## config.mk

```make
export PLATFORM = asap7
export DESIGN_NAME = multicycle_alu
export DESIGN_NICKNAME = d
export VERILOG_FILES = /design/src/rtl/alu_pkg.sv /design/src/rtl/alu_divider.sv /design/src/rtl/multicycle_alu.sv
export SDC_FILE = /design/constraint.sdc
export NUM_CORES = 1
export LEC_CHECK = 0
export BUFFER_PORTS_ARGS = -buffer_cell BUFx2_ASAP7_75t_R
export CELL_PAD_IN_SITES_DETAIL_PLACEMENT = 1
export CELL_PAD_IN_SITES_GLOBAL_PLACEMENT = 2
export CORE_ASPECT_RATIO = 1.75
export CORE_MARGIN = 1.2
export CORE_UTILIZATION = 37
export CORNER = WC
export DETAILED_ROUTE_END_ITERATION = 16
export GPL_ROUTABILITY_DRIVEN = 1
export GPL_TIMING_DRIVEN = 0
export PLACE_DENSITY = 0.84
export REMOVE_ABC_BUFFERS = 1
export SLEW_MARGIN = 20
export SYNTH_ARGS = -nofsm -noshare
export SYNTH_HDL_FRONTEND = slang
export SYNTH_SLANG_ARGS = --single-unit
export TNS_END_PERCENT = 30
```

## constraint.sdc

```tcl
# times in ps, capacitances in fF
create_clock -name clk -period 870 [get_ports clk]
set_input_delay 0 -clock clk [delete_from_list [all_inputs] [get_ports clk]]
set_output_delay 0 -clock clk [all_outputs]
set_load 1 [all_outputs]
```

## src/rtl/alu_pkg.sv

```systemverilog
// Shared type definitions for the multicycle ALU.
//   alu_op_t    : 3-bit operation code (ADD, SUB, MUL, DIV, CMP; 101-111 reserved)
//   alu_state_t : control FSM state encoding (IDLE, DIV_RUN, RESULT)
package alu_pkg;

  typedef enum logic [2:0] {
    OP_ADD = 3'b000,
    OP_SUB = 3'b001,
    OP_MUL = 3'b010,
    OP_DIV = 3'b011,
    OP_CMP = 3'b100
  } alu_op_t;

  typedef enum logic [1:0] {
    ST_IDLE    = 2'b00,
    ST_DIV_RUN = 2'b01,
    ST_RESULT  = 2'b10
  } alu_state_t;

endpackage

```

## src/rtl/alu_divider.sv

```systemverilog
// Iterative restoring divider, one quotient bit per clock.
// The load cycle already computes the first quotient bit, so the
// quotient is final WIDTH-1 edges after the load edge (busy drops then).
// Ports:
//   clk, reset          : clock, asynchronous active-high reset
//   load                : capture dividend/divisor and start
//   dividend, divisor   : unsigned operands
//   busy                : high while quotient bits remain to be produced
//   quotient            : quotient (all ones when divisor is zero)
module alu_divider #(
  parameter int unsigned WIDTH = 8
) (
  input  logic             clk,
  input  logic             reset,
  input  logic             load,
  input  logic [WIDTH-1:0] dividend,
  input  logic [WIDTH-1:0] divisor,
  output logic             busy,
  output logic [WIDTH-1:0] quotient
);
  import alu_pkg::*;

  localparam int unsigned CW = $clog2(WIDTH + 1);

  logic [WIDTH-1:0] rem_q, rem_d;
  logic [WIDTH-1:0] quo_q, quo_d;
  logic [WIDTH-1:0] dvs_q, dvs_d;
  logic [CW-1:0]    cnt_q, cnt_d;

  // One restoring step: shift the next dividend bit (MSB of quo) into the
  // partial remainder, subtract if it fits, shift the quotient bit in.
  function automatic logic [2*WIDTH-1:0] div_step(
    input logic [WIDTH-1:0] rem,
    input logic [WIDTH-1:0] quo,
    input logic [WIDTH-1:0] dvs
  );
    logic [WIDTH:0] shifted;
    logic [WIDTH:0] diff;
    shifted = {rem, quo[WIDTH-1]};
    diff    = shifted - {1'b0, dvs};
    if (diff[WIDTH]) begin
      div_step = {shifted[WIDTH-1:0], quo[WIDTH-2:0], 1'b0};
    end else begin
      div_step = {diff[WIDTH-1:0], quo[WIDTH-2:0], 1'b1};
    end
  endfunction

  always_comb begin
    rem_d = rem_q;
    quo_d = quo_q;
    dvs_d = dvs_q;
    cnt_d = cnt_q;
    if (load) begin
      {rem_d, quo_d} = div_step('0, dividend, divisor);
      dvs_d          = divisor;
      cnt_d          = CW'(WIDTH - 1);
    end else if (cnt_q != '0) begin
      {rem_d, quo_d} = div_step(rem_q, quo_q, dvs_q);
      cnt_d          = cnt_q - 1'b1;
    end
  end

  always_ff @(posedge clk or posedge reset) begin
    if (reset) begin
      rem_q <= '0;
      quo_q <= '0;
      dvs_q <= '0;
      cnt_q <= '0;
    end else begin
      rem_q <= rem_d;
      quo_q <= quo_d;
      dvs_q <= dvs_d;
      cnt_q <= cnt_d;
    end
  end

  assign busy     = (cnt_q != '0);
  assign quotient = quo_q;

endmodule

```

## src/rtl/multicycle_alu.sv

```systemverilog
// Multicycle ALU: single-cycle ADD/SUB/MUL/CMP, iterative DIV.
// Optional feature macro: MULTICYCLE_ALU_DIV_EN enables DIV (and the
// alu_divider instance); without it DIV behaves as a reserved op.
// Ports:
//   clk, reset    : clock, asynchronous active-high reset
//   enable, start : request accepted when start && enable && !busy
//   op            : operation code (alu_op_t)
//   rs, rt        : unsigned operands, captured on acceptance
//   result        : registered result, held between valid pulses
//   result_valid  : one-cycle pulse when result is new
//   busy          : high while an operation is in progress
//   div_by_zero   : sticky flag for the last DIV with rt == 0
module multicycle_alu #(
  parameter int unsigned WIDTH = 8
) (
  input  logic             clk,
  input  logic             reset,
  input  logic             enable,
  input  logic             start,
  input  logic [2:0]       op,
  input  logic [WIDTH-1:0] rs,
  input  logic [WIDTH-1:0] rt,
  output logic [WIDTH-1:0] result,
  output logic             result_valid,
  output logic             busy,
  output logic             div_by_zero
);
  import alu_pkg::*;

  alu_state_t       state_q, state_d;
  logic [WIDTH-1:0] result_q, result_d;
  logic             valid_q, valid_d;
  logic             busy_q, busy_d;
  logic             dbz_q, dbz_d;
  logic             accept;

`ifdef MULTICYCLE_ALU_DIV_EN
  logic             rtz_q, rtz_d;
  logic             div_load;
  logic             div_busy;
  logic [WIDTH-1:0] div_quo;

  alu_divider #(.WIDTH(WIDTH)) u_divider (
    .clk      (clk),
    .reset    (reset),
    .load     (div_load),
    .dividend (rs),
    .divisor  (rt),
    .busy     (div_busy),
    .quotient (div_quo)
  );
`endif

  assign accept = start && enable && !busy_q;

  always_comb begin
    state_d  = state_q;
    result_d = result_q;
    valid_d  = 1'b0;
    busy_d   = busy_q;
    dbz_d    = dbz_q;
`ifdef MULTICYCLE_ALU_DIV_EN
    rtz_d    = rtz_q;
    div_load = 1'b0;
`endif
    case (state_q)
      ST_IDLE: begin
        if (accept) begin
          state_d = ST_RESULT;
          valid_d = 1'b1;
          busy_d  = 1'b1;
          case (alu_op_t'(op))
            OP_ADD: result_d = rs + rt;
            OP_SUB: result_d = rs - rt;
            OP_MUL: result_d = rs * rt;
            OP_CMP: result_d = {{(WIDTH-3){1'b0}}, rs < rt, rs == rt, rs > rt};
`ifdef MULTICYCLE_ALU_DIV_EN
            OP_DIV: begin
              // result and flag are updated together when the quotient lands
              state_d  = ST_DIV_RUN;
              valid_d  = 1'b0;
              div_load = 1'b1;
              rtz_d    = (rt == '0);
            end
`endif
            default: result_d = '0;
          endcase
        end
      end
`ifdef MULTICYCLE_ALU_DIV_EN
      ST_DIV_RUN: begin
        if (!div_busy) begin
          state_d  = ST_RESULT;
          valid_d  = 1'b1;
          result_d = rtz_q ? '1 : div_quo;
          dbz_d    = rtz_q;
        end
      end
`endif
      ST_RESULT: begin
        state_d = ST_IDLE;
        busy_d  = 1'b0;
      end
      default: begin
        state_d = ST_IDLE;
        busy_d  = 1'b0;
      end
    endcase
  end

  always_ff @(posedge clk or posedge reset) begin
    if (reset) begin
      state_q  <= ST_IDLE;
      result_q <= '0;
      valid_q  <= 1'b0;
      busy_q   <= 1'b0;
      dbz_q    <= 1'b0;
`ifdef MULTICYCLE_ALU_DIV_EN
      rtz_q    <= 1'b0;
`endif
    end else begin
      state_q  <= state_d;
      result_q <= result_d;
      valid_q  <= valid_d;
      busy_q   <= busy_d;
      dbz_q    <= dbz_d;
`ifdef MULTICYCLE_ALU_DIV_EN
      rtz_q    <= rtz_d;
`endif
    end
  end

  assign result       = result_q;
  assign result_valid = valid_q;
  assign busy         = busy_q;
  assign div_by_zero  = dbz_q;

endmodule

```

==> results of run 1 <==
sequential cells by signal (all words and copies together), names as in the netlist:
name	cells
result_valid	1
state_q	1
result	8
power by group:
group	total [mW]	internal, mW	leakage (nW)	switching (mW)
registers	0.0122	0.0114	24.3	0.000814
logic	0.0523	0.0281	276	0.0240
clock network	0.00795	0.00483	4.95	0.00312
total	0.0725	0.0443	305	0.0279
logic make-up (layout without fill, tap and decap cells):
kind of cell	after synthesis	after routing	synth area share
buf+inv	50	77	0.0986
xor+xnor	42	42	0.237
compound gates	36	36	0.144
flops	10	10	0.130
fa+ha+maj	27	27	0.169
other cells	2	11	0.00300
simple gates	70	70	0.218
per-stage QoR:
stage / cell area (µm²) / power (mW)
floorplan: 28.5 / 0.0549
global placement: 33.2 / 0.0646
detailed placement: 33.2 / 0.0651
CTS: 33.7 / 0.0731
global route: 33.7 / 0.0758
finish: 33.7 / 0.0725
worst paths after layout:
path	from	slack (ps)	to	cells after the start
worst max-delay path	rs[1]	164	result[7]	16
worst min register to register	result[1]	85	result[1]	1
min in group asynchronous	reset	15	result[1]	4
max in group asynchronous	reset	825	result_valid	4
worst min-delay path	op[0]	14	result[1]	4
worst max register to register	state_q[1]	419	result[1]	5
worst reg2reg max path, stage by stage (launching register included):
cell	delay, ps
DFFASRHQNx1	99
NAND3x1	79
INVx1	82
OA211x2	84
OA211x2	56
AOI21x1	19
cell usage in the layout (no fill, tap or decap):
cell type     n
OA21x2        8
TIELOx1       1
OA222x2       3
INVx3         1
BUFx2        34
INVx2         3
NOR2x1        5
XNOR2x1      12
AO32x1        1
AND4x2        2
MAJx2         8
XOR2x2        9
AO221x1       4
OA22x2        1
AND3x1        6
AO22x1        1
NAND3x1       1
OR3x1         7
AND2x2       33
AOI21x1       3
BUFx4         3
OR5x1         1
AO21x1        9
INVx1        36
DFFASRHQNx1  10
NAND2x2       1
AOI22x1       1
OR2x2         3
NAND2x1      11
OA211x2       5
XNOR2x2      21
FAx1         19
TIEHIx1      10
layout make-up:
cell class	instances	area, µm²	area share
inverter	40	1.82	0.0541
multi-input combinational	175	22.4	0.664
sequential	10	3.79	0.113
tie	11	0.481	0.0143
timing repair buffer	34	2.48	0.0736
tap	84	2.45	0.0727
clock buffer	3	0.306	0.00909
routing by layer:
| layer | vias to the layer above | routed length, µm | GRT usage |
|---|---|---|---|
| M1 | 752 | - | - |
| M2 | 1163 | 185 | 0.107 |
| M3 | 69 | 389 | 0.164 |
| M4 | 14 | 40 | 0.0133 |
| M5 | 0 | 13 | 0.0133 |
| M6 | 0 | 0 | 0 |
| M7 | - | 0 | 0 |
what timing repair did:
| action | in CTS | in global routing |
|---|---|---|
| setup buffers | 0 | 0 |
| hold endpoints to repair | 10 | 0 |
| hold buffers | 2 | 0 |
==> insert_results.sql, run 1 <==
INSERT INTO impl_metrics (metric_group, metric, value, unit) VALUES
('die', 'ios', '34', ''),
('die', 'placeableCoreArea', '75.3', 'µm²'),
('setup_path', 'worst_ep_required_time', '907', 'ps'),
('route', 'ant_nets', '0', ''),
('route', 'route.detailed.drc', '0', ''),
('timing', 'max_freq', '1420', 'MHz'),
('timing', 'timing.final.crit_period', '706', 'ps'),
('cells_and_area', 'area_delta_synth_final', '15.7', '%'),
('setup_path', 'cp_cell_sequence', 'BUFx2 > AND2x2 > XOR2x2 > XNOR2x2 > OR3x1 > FAx1 > INVx1 > FAx1 > XOR2x2 > XNOR2x1 > XNOR2x2 > XNOR2x1 > XNOR2x2 > XNOR2x1 > AO21x1 > OA21x2', ''),
('timing', 'slew_headroom', '0.511', ''),
('cells_and_area', 'nFillCells', '544', ''),
('clock_network', 'cts-resized-gates', '0', ''),
('clock_network', 'clock_tree_from_tritoncts', 'done', ''),
('timing', 'worstMarginPinSlew', '156', 'ps'),
('run', 'cap_violations', '0', ''),
('setup_path', 'critical_path.slowest_cell', 'FAx1', ''),
('synth', 'netlist-cell-type-count', '34', ''),
('clock_network', 'clock_sinks', '10', ''),
('placement', 'place.gp.congestion', '0.506', ''),
('timing', 'finalClockSkew', '1.26', 'ps'),
('timing', 'rsz0062_at_grt', 'false', ''),
('grt', 'global_route.overflow_total', '0', ''),
('placement', 'place.detailed.instances', '352', ''),
('route', 'wire_per_inst', '1.76', 'µm'),
('die', 'chipHeight', '14.1', 'µm'),
('synth', 'synth_cells', '237', ''),
('clock_network', 'worst_setup_hold_path_clk_slew', '21', 'ps'),
('timing', 'hold_fails_final_rpt', '0', ''),
('cells_and_area', 'stdcell_count', '357', ''),
('grt', 'grt_pass1_wl', '1.01', 'mm'),
('power_and_ir_drop', 'static-leakage-power', '305', 'nW'),
('setup_path', 'cp_slowest_stage_delay', '75', 'ps'),
('cells_and_area', 'utilization', '0.447', ''),
('setup_path', 'critPathArrivalTime', '743', 'ps'),
('grt', 'globalRouteTotalUtil', '0.0633', ''),
('clock_network', 'cts_buffers', '3', ''),
('placement', 'detailedPlace.worstSlack', '96.3', 'ps'),
('clock_network', 'cts.root.buffer_cell', 'BUFx4', ''),
('placement', 'buffer_ports.inserted', '32', ''),
('synth', 'post_synth_main_area_contributors', 'FAx1, DFFASRHQNx1, XNOR2x2, AND2x2, XNOR2x1', ''),
('synth', 'synth.yosys.warnings', '1', ''),
('timing', 'timing_max_transition_violations_final', '0', ''),
('synth', 'synth-async-reset-ratio', '1.00', ''),
('timing', 'finalSetupViolations', '0', ''),
('die', 'chipWidth', '9.11', 'µm'),
('route', 'dr.first_iter.drc_count', '51', ''),
('synth', 'synth_commonest_cells', 'INVx1, AND2x2, XNOR2x2', ''),
('timing', 'finalCritPeriodShare', '0.812', ''),
('power_and_ir_drop', 'power_per_cell_area', '2150', 'nW/µm²'),
('route', 'num_vias', '1998', ''),
('synth', 'syn_avg_cell_area', '0.123', 'µm²'),
('placement', 'dp.final_hpwl', '538', 'µm'),
('setup_path', 'worst_setup_path_end_kind', 'flip-flop', ''),
('setup_path', 'crit_path_max_fanout', '13', ''),
('synth', 'postSynth.topFlopCell', 'DFFASRHQNx1', ''),
('cells_and_area', 'num-nets-final', '317', ''),
('synth', 'synth-seq-cells', '10', ''),
('die', 'rows', '42', ''),
('die', 'die_area', '129', 'µm²'),
('route', 'drt_first_pass_iters', '4', ''),
('synth', 'yosys.area.top_type_share', '0.133', ''),
('setup_path', 'crit_family', 'XOR/XNOR gates', ''),
('route', 'drt_wirelength', '628', 'µm'),
('timing', 'timing.hold.ws', '13.8', 'ps'),
('setup_path', 'critical_path_buf_inv_count', '2', ''),
('die', 'initial_utilization', '0.387', ''),
('synth', 'syn-cell-area', '29.1', 'µm²'),
('synth', 'synth_top_area_cell', 'FAx1', ''),
('run_status', 'status', 'finished, final reports clean', ''),
('clock_network', 'cts-root-to-sink-buffers', '2', ''),
('synth', 'synth.yosys.seq_area_share', '0.130', '');
No activity file was read; power rests on OpenSTA's default activity.
==> inputs of run 2 (changes only) <==
Clock period 870 ps to 710 ps, I/O delays scaled along.
==> run 2 against run 1 <==
Compared with the run above:
- sequential cell count unchanged
- final cell count up 0.56%
- core utilization up 0.58 points
- total power up 26%
- critical path type unchanged
- critical path depth unchanged
- routed wire length up 0.80%
- sequential power up 23%
- via count down 0.40%
- global-route usage unchanged
- clock skew up 0.10 ps
==> insert_results.sql, run 2 (same netlist as run 1, synthesis figures left out) <==
INSERT INTO impl_metrics (metric_group, metric, value, unit) VALUES
('run_status', 'status', 'finished, final reports clean', ''),
('die', 'chipHeight', '14.1', 'µm'),
('cells_and_area', 'most-common-layout-cells', 'INVx1, BUFx2, AND2x2', ''),
('timing', 'slew_headroom', '0.567', ''),
('route', 'num_vias', '1990', ''),
('power_and_ir_drop', 'power_switching_share', '0.382', ''),
('route', 'dr.first_iter.drc_count', '53', ''),
('die', 'initial_utilization', '0.387', ''),
('setup_path', 'worst_ep_required_time', '747', 'ps'),
('cells_and_area', 'area_delta_synth_final', '17.2', '%'),
('cells_and_area', 'stdcell_count', '359', ''),
('route', 'ant_nets', '0', ''),
('power_and_ir_drop', 'post_route_total_power', '91.0', 'µW'),
('die', 'placeableCoreArea', '75.3', 'µm²'),
('placement', 'place.gp.congestion', '0.506', ''),
('clock_network', 'cts.root.buffer_cell', 'BUFx4', ''),
('timing', 'timing.hold.ws', '13.9', 'ps'),
('timing', 'worstMarginPinSlew', '138', 'ps'),
('run', 'cap_violations', '0', ''),
('power_and_ir_drop', 'clock_power_share', '0.107', ''),
('grt', 'grt_start_max_net_pins', '14', ''),
('power_and_ir_drop', 'worst_ir_drop_vdd', '0.000526', 'V'),
('setup_path', 'crit_path_max_fanout', '9', ''),
('timing', 'finalClockSkew', '1.36', 'ps'),
('setup_path', 'critPathKind', 'in -> reg', ''),
('cells_and_area', 'antenna_cells_inserted', '0', ''),
('setup_path', 'critical_path.reg2reg.endpoint', 'result[1]', ''),
('setup_path', 'ff2ff_setup_slack', '259', 'ps'),
('route', 'drt_wirelength', '633', 'µm'),
('route', 'route.m3.wl', '394', 'µm'),
('setup_path', 'timing.reg2reg.worst_path_depth', '5', ''),
('cells_and_area', 'most_common_cell_after_layout_fill_and_taps_aside', 'INVx1', ''),
('clock_network', 'clock_tree_from_tritoncts', 'done', ''),
('timing', 'max_freq', '1460', 'MHz'),
('grt', 'global_route.overflow_total', '0', ''),
('timing', 'hold_fails_final_rpt', '0', ''),
('grt', 'grt_pass1_wl', '1.01', 'mm'),
('setup_path', 'cp_cell_sequence', 'BUFx2 > AND2x4 > XOR2x2 > XNOR2x2 > OR3x1 > FAx1 > INVx1 > FAx1 > XOR2x2 > XNOR2x1 > XNOR2x2 > XNOR2x1 > XNOR2x2 > XNOR2x1 > AO21x1 > OA21x2', ''),
('power_and_ir_drop', 'share_of_total_power_in_sequential_cells', '0.165', ''),
('grt', 'globalRouteTotalUtil', '0.0633', ''),
('power_and_ir_drop', 'intPower', '55.9', 'µW'),
('die', 'ios', '34', ''),
('clock_network', 'cts_buffers', '3', ''),
('setup_path', 'critical_path.endpoint', 'result[7]', ''),
('placement', 'place.detailed.instances', '352', ''),
('timing', 'timing_max_transition_violations_final', '0', ''),
('setup_path', 'critical_path.startpoint_type', 'primary input', ''),
('setup_path', 'critPathArrivalTime', '723', 'ps'),
('power_and_ir_drop', 'share_of_power_burned_in_combinational_logic', '0.728', ''),
('power_and_ir_drop', 'static-leakage-power', '315', 'nW'),
('clock_network', 'clock_sinks', '10', ''),
('setup_path', 'cp_slowest_stage_delay', '74', 'ps'),
('die', 'rows', '42', ''),
('timing', 'finalCritPeriodShare', '0.967', ''),
('route', 'drt_first_pass_iters', '4', ''),
('grt', 'first_global_vias', '2105', ''),
('timing', 'rsz0062_at_grt', 'false', ''),
('route', 'detail_route.wirelength.m2', '187', 'µm'),
('timing', 'finalSetupTns', '0', 'ps'),
('clock_network', 'cts_max_level', '1', ''),
('setup_path', 'worst_setup_path_end_kind', 'flip-flop', ''),
('setup_path', 'worst_r2r_startpoint', 'state_q[1]', ''),
('die', 'chipWidth', '9.11', 'µm'),
('worst_hold_path', 'hp-class', 'in -> reg', ''),
('placement', 'dp.final_hpwl', '538', 'µm'),
('timing', 'timing.final.crit_period', '687', 'ps'),
('timing', 'finalSetupViolations', '0', ''),
('clock_network', 'cts-root-to-sink-buffers', '2', ''),
('power_and_ir_drop', 'p_sw', '34.8', 'µW'),
('route', 'route.detailed.drc', '0', ''),
('cells_and_area', 'nFillCells', '547', ''),
('die', 'die_area', '129', 'µm²'),
('setup_path', 'critical_path.slowest_cell', 'FAx1', ''),
('route', 'm4_wirelength', '37', 'µm'),
('clock_network', 'clock_latency', '66', 'ps'),
('clock_network', 'worst_setup_hold_path_clk_slew', '21', 'ps'),
('placement', 'buffer_ports.inserted', '32', ''),
('cells_and_area', 'drive_above_1_share', '0.498', ''),
('cells_and_area', 'num-nets-final', '319', ''),
('route', 'route.detailed.vias_per_inst', '5.54', ''),
('route', 'wire_per_inst', '1.76', 'µm'),
('power_and_ir_drop', 'power_per_cell_area', '2670', 'nW/µm²'),
('cells_and_area', 'max_reg_flops', '8', ''),
('setup_path', 'critPathLaunch', 'rs[3]', '');
-- run 2: cell types whose count changed in the layout (fill, tap and decap cells not counted), sizes merged --
cell / previous run / this run
BUF: 37 / 39
-- run 2: repair_timing --
action | CTS | global route
hold buffers | 2 | 0
gates resized for setup | 0 | 7
setup endpoints to repair | 0 | 1
setup buffers | 0 | 2
hold endpoints to repair | 10 | 0
-- run 2: metrics by stage --
step | utilization | area, µm² | setup WS, ps
floorplan | - | 28.5 | 42.5
global placement | 0.441 | 33.2 | -60.0
CTS | 0.447 | 33.7 | 7.39
finish | 0.453 | 34.1 | 23.2
global route | 0.453 | 34.1 | 1.69
detailed placement | 0.441 | 33.2 | -63.7
-- run 2: cell type report --
type / instances / area, µm² / share of cell area
clock buffers: 3 / 0.306 / 0.00897
inverters: 40 / 1.82 / 0.0534
multi-input cells: 175 / 22.6 / 0.662
flip-flops and latches: 10 / 3.79 / 0.111
well taps: 84 / 2.45 / 0.0718
tie cells: 11 / 0.481 / 0.0141
repair buffers: 36 / 2.68 / 0.0786
-- run 2: routing by layer --
| layer | vias to the layer above | part of all wire | track usage |
|---|---|---|---|
| M6 | 0 | 0 | 0 |
| M4 | 18 | 0.058 | 0.0133 |
| M1 | 756 | - | - |
| M3 | 69 | 0.62 | 0.164 |
| M7 | - | 0 | 0 |
| M2 | 1147 | 0.30 | 0.107 |
| M5 | 0 | 0.021 | 0.0133 |
-- run 2: how the worst min path moves through the flow --
stage / from / end / cells after the start / slack (ps)
after floorplan: reset / result[0] / 1 / 5
after global placement: reset / result[1] / 2 / 37
after detailed placement: reset / result[1] / 2 / 38
after CTS: op[0] / result[1] / 4 / 14
after global routing: op[0] / result[1] / 4 / 15
final: op[0] / result[1] / 4 / 14
-- run 2: power by group through the flow --
stage / clock [mW] / sequential (mW) / combinational [mW]
5_1_grt: 0.0102 / 0.0152 / 0.0697
4_1_cts: 0.00974 / 0.0150 / 0.0647
3_5_place_dp: 0 / 0.0152 / 0.0645
6_report: 0.00971 / 0.0150 / 0.0663
2_1_floorplan: 0 / 0.0151 / 0.0521
3_3_place_gp: 0 / 0.0152 / 0.0639
-- run 2: critical path: cells and delay by family --
family,cells,cell delay (ps)
simple gates,2,97
xor+xnor,8,374
buf+inv,2,77
compound gates,2,62
fa+ha+maj,2,108
==> inputs of run 3 (changes only) <==
Settings changed: REMOVE_ABC_BUFFERS 1 to default.
==> run 3 against run 2 <==
Compared with the run above:
- clock power hardly changed
- core utilization is 0.79 points higher
- final area is 1.8% higher
- register-to-register slack better by 83 ps
- highest routed layer unchanged
- maximum frequency is 0.28% lower
- largest cell class unchanged
- combinational power is 0.8% lower
- global-route usage is 0.36 points higher
- clock-buffer cell count stayed put
- sequential cell count stayed put
- routed wire length is 3.2% higher
- first-iteration DRC count is 25% lower
- final cell count is 1.9% higher
==> insert_results.sql, run 3 (same netlist as run 1, synthesis figures left out) <==
INSERT INTO impl_metrics (metric_group, metric, value, unit) VALUES
('cells_and_area', 'sequential_cell_area', '3.79', 'µm²'),
('worst_hold_path', 'worstHoldPathCells', '3', ''),
('timing', 'setup_slack', '21.3', 'ps'),
('timing', 'max_freq', '1450', 'MHz'),
('clock_network', 'cts_max_level', '1', ''),
('die', 'placeableCoreArea', '75.3', 'µm²'),
('cells_and_area', 'area_of_combinational_cells_with_multiple_inputs', '22.5', 'µm²'),
('timing', 'timing.hold.ws', '5.13', 'ps'),
('clock_network', 'clock_sinks', '10', ''),
('cells_and_area', 'num-nets-final', '326', ''),
('setup_path', 'worst_ep_required_time', '747', 'ps'),
('setup_path', 'critical_path.reg2reg.endpoint', 'result[1]', ''),
('grt', 'grt_pass1_wl', '1.07', 'mm'),
('die', 'initial_utilization', '0.387', ''),
('route', 'route.detailed.vias_per_inst', '5.55', ''),
('power_and_ir_drop', 'clock_power_share', '0.107', ''),
('run_status', 'status', 'finished, final reports clean', ''),
('placement', 'buffer_ports.inserted', '31', ''),
('setup_path', 'worst_r2r_startpoint', 'state_q[1]', ''),
('placement', 'place.gp.congestion', '0.512', ''),
('setup_path', 'critical_path.startpoint_type', 'primary input', ''),
('grt', 'global_route.overflow_total', '0', ''),
('power_and_ir_drop', 'share_of_power_burned_in_combinational_logic', '0.727', ''),
('setup_path', 'critPathKind', 'in -> reg', ''),
('route', 'wire_per_inst', '1.78', 'µm'),
('worst_hold_path', 'hp-class', 'in -> reg', ''),
('placement', 'detailedPlace.worstSlack', '-69.6', 'ps'),
('timing', 'finalSetupTns', '0', 'ps'),
('setup_path', 'critical_path.slowest_cell', 'FAx1', ''),
('cells_and_area', 'most_common_cell_after_layout_fill_and_taps_aside', 'BUFx2', ''),
('timing', 'worstMarginPinSlew', '158', 'ps'),
('cells_and_area', 'utilization', '0.461', ''),
('clock_network', 'cts-root-to-sink-buffers', '2', ''),
('setup_path', 'crit_family', 'XOR/XNOR gates', ''),
('cells_and_area', 'antenna_cells_inserted', '0', ''),
('die', 'rows', '42', ''),
('route', 'ant_nets', '0', ''),
('setup_path', 'critical_path_buf_inv_count', '3', ''),
('timing', 'finalClockSkew', '1.76', 'ps'),
('placement', 'dp.final_hpwl', '585', 'µm'),
('route', 'route.m3.wl', '398', 'µm'),
('timing', 'finalCritPeriodShare', '0.970', ''),
('die', 'ios', '34', ''),
('power_and_ir_drop', 'post_route_total_power', '90.5', 'µW'),
('run', 'cap_violations', '0', ''),
('timing', 'finalSetupViolations', '0', ''),
('route', 'top_signal_layer_used', 'M5', ''),
('route', 'drt_first_pass_iters', '3', ''),
('clock_network', 'worst_setup_hold_path_clk_slew', '21', 'ps'),
('route', 'dr.first_iter.drc_count', '40', ''),
('worst_hold_path', 'worstHoldEndpoint', 'result_valid', ''),
('setup_path', 'ff2ff_setup_slack', '342', 'ps'),
('cells_and_area', 'nFillCells', '542', ''),
('cells_and_area', 'most-common-layout-cells', 'BUFx2, INVx1, AND2x2', ''),
('power_and_ir_drop', 'static-leakage-power', '325', 'nW'),
('power_and_ir_drop', 'intPower', '55.3', 'µW'),
('route', 'm4_wirelength', '35', 'µm'),
('grt', 'grt_start_max_net_pins', '11', ''),
('die', 'chipHeight', '14.1', 'µm'),
('cells_and_area', 'final_area', '34.7', 'µm²'),
('timing', 'hold_fails_final_rpt', '0', ''),
('placement', 'placement.cell_area', '34.4', 'µm²'),
('setup_path', 'critPathArrivalTime', '726', 'ps'),
('cells_and_area', 'max_reg_flops', '8', ''),
('clock_network', 'cts.root.buffer_cell', 'BUFx4', ''),
('power_and_ir_drop', 'p_sw', '34.9', 'µW'),
('grt', 'globalRouteTotalUtil', '0.0669', ''),
('timing', 'rsz0062_at_grt', 'false', ''),
('power_and_ir_drop', 'worst_ir_drop_vdd', '0.000727', 'V'),
('worst_hold_path', 'hp-start', 'start', ''),
('die', 'chipWidth', '9.11', 'µm'),
('die', 'die_area', '129', 'µm²'),
('power_and_ir_drop', 'power_switching_share', '0.386', ''),
('power_and_ir_drop', 'power_per_cell_area', '2610', 'nW/µm²'),
('timing', 'timing.final.crit_period', '689', 'ps'),
('setup_path', 'crit_path_max_fanout', '8', ''),
('cells_and_area', 'drive_above_1_share', '0.511', ''),
('route', 'num_vias', '2031', ''),
('cells_and_area', 'stdcell_count', '366', ''),
('clock_network', 'cts_buffers', '3', ''),
('power_and_ir_drop', 'share_of_total_power_in_sequential_cells', '0.166', ''),
('route', 'detail_route.wirelength.m2', '206', 'µm'),
('placement', 'place.detailed.instances', '361', ''),
('grt', 'first_global_vias', '2222', ''),
('setup_path', 'cp_slowest_stage_delay', '73', 'ps'),
('setup_path', 'cp_cell_sequence', 'BUFx2 > BUFx6f > AND2x4 > XNOR2x2 > XNOR2x2 > XNOR2x2 > FAx1 > INVx1 > FAx1 > XOR2x2 > XNOR2x1 > XNOR2x2 > XNOR2x1 > XNOR2x2 > XNOR2x1 > AO21x1 > OA21x2', ''),
('timing', 'timing_max_transition_violations_final', '0', ''),
('setup_path', 'timing.critical_path.mode_cell', 'XNOR2x2', ''),
('setup_path', 'timing.reg2reg.worst_path_depth', '5', ''),
('route', 'route.detailed.drc', '0', ''),
('clock_network', 'clock_latency', '66', 'ps'),
('route', 'drt_wirelength', '653', 'µm'),
('setup_path', 'worst_setup_path_end_kind', 'flip-flop', ''),
('cells_and_area', 'area_delta_synth_final', '19.3', '%'),
('timing', 'slew_headroom', '0.506', ''),
('clock_network', 'clock_tree_from_tritoncts', 'done', '');
[run 3: changes by cell type in the layout (fill, tap and decap cells not counted)]
cell / delta
BUFx2: +5
AND2x2: +2
BUFx6f: +3
AND2x4: -2
BUFx3: -1
[run 3: repair_timing]
item,4_1_cts,5_1_grt
setup endpoints to repair,0,1
hold endpoints to repair,10,0
resized for setup,0,1
hold buffers,2,0
setup buffers,0,2
[run 3: worst reg2reg max path, delay by kind of cell, from the launching register on]
family | cells | stage delay, ps
DFF | 1 | 101
and+or+nand+nor | 1 | 34
buffers and inverters | 1 | 50
AOI/OAI and AO/OA | 3 | 153
[run 3: how the worst max path moves through the flow]
stage,from,to,slack (ps),cells after the start
finish,rt[3],result[7],21,17
global placement,rs[1],result[7],-65,17
floorplan,rs[3],result[7],7,16
CTS,rs[1],result[7],3,17
global route,rt[4],result[7],0.02,16
detailed placement,rs[1],result[7],-70,17
[run 3: metal layers]
metal / GRT usage / vias up
M3: 0.173 / 54
M5: 0.0114 / 0
M4: 0.0143 / 10
M7: 0 / -
M1: - / 772
M6: 0 / 0
M2: 0.117 / 1195
[run 3: power by group through the flow]
stage               clock network, mW  logic (mW)  registers (mW)
finish                        0.00973      0.0658          0.0150
floorplan                           0      0.0546          0.0151
detailed placement                  0      0.0664          0.0152
CTS                           0.00993      0.0667          0.0150
global route                   0.0103      0.0693          0.0152
global placement                    0      0.0658          0.0152
[run 3: final cells by class]
type | instances | share of cell area
multi-input cells | 175 | 0.647
clock buffers | 3 | 0.00882
repair buffers | 35 | 0.0739
plain buffers | 8 | 0.0239
flip-flops and latches | 10 | 0.109
tie cells | 11 | 0.0139
inverters | 40 | 0.0525
well taps | 84 | 0.0705
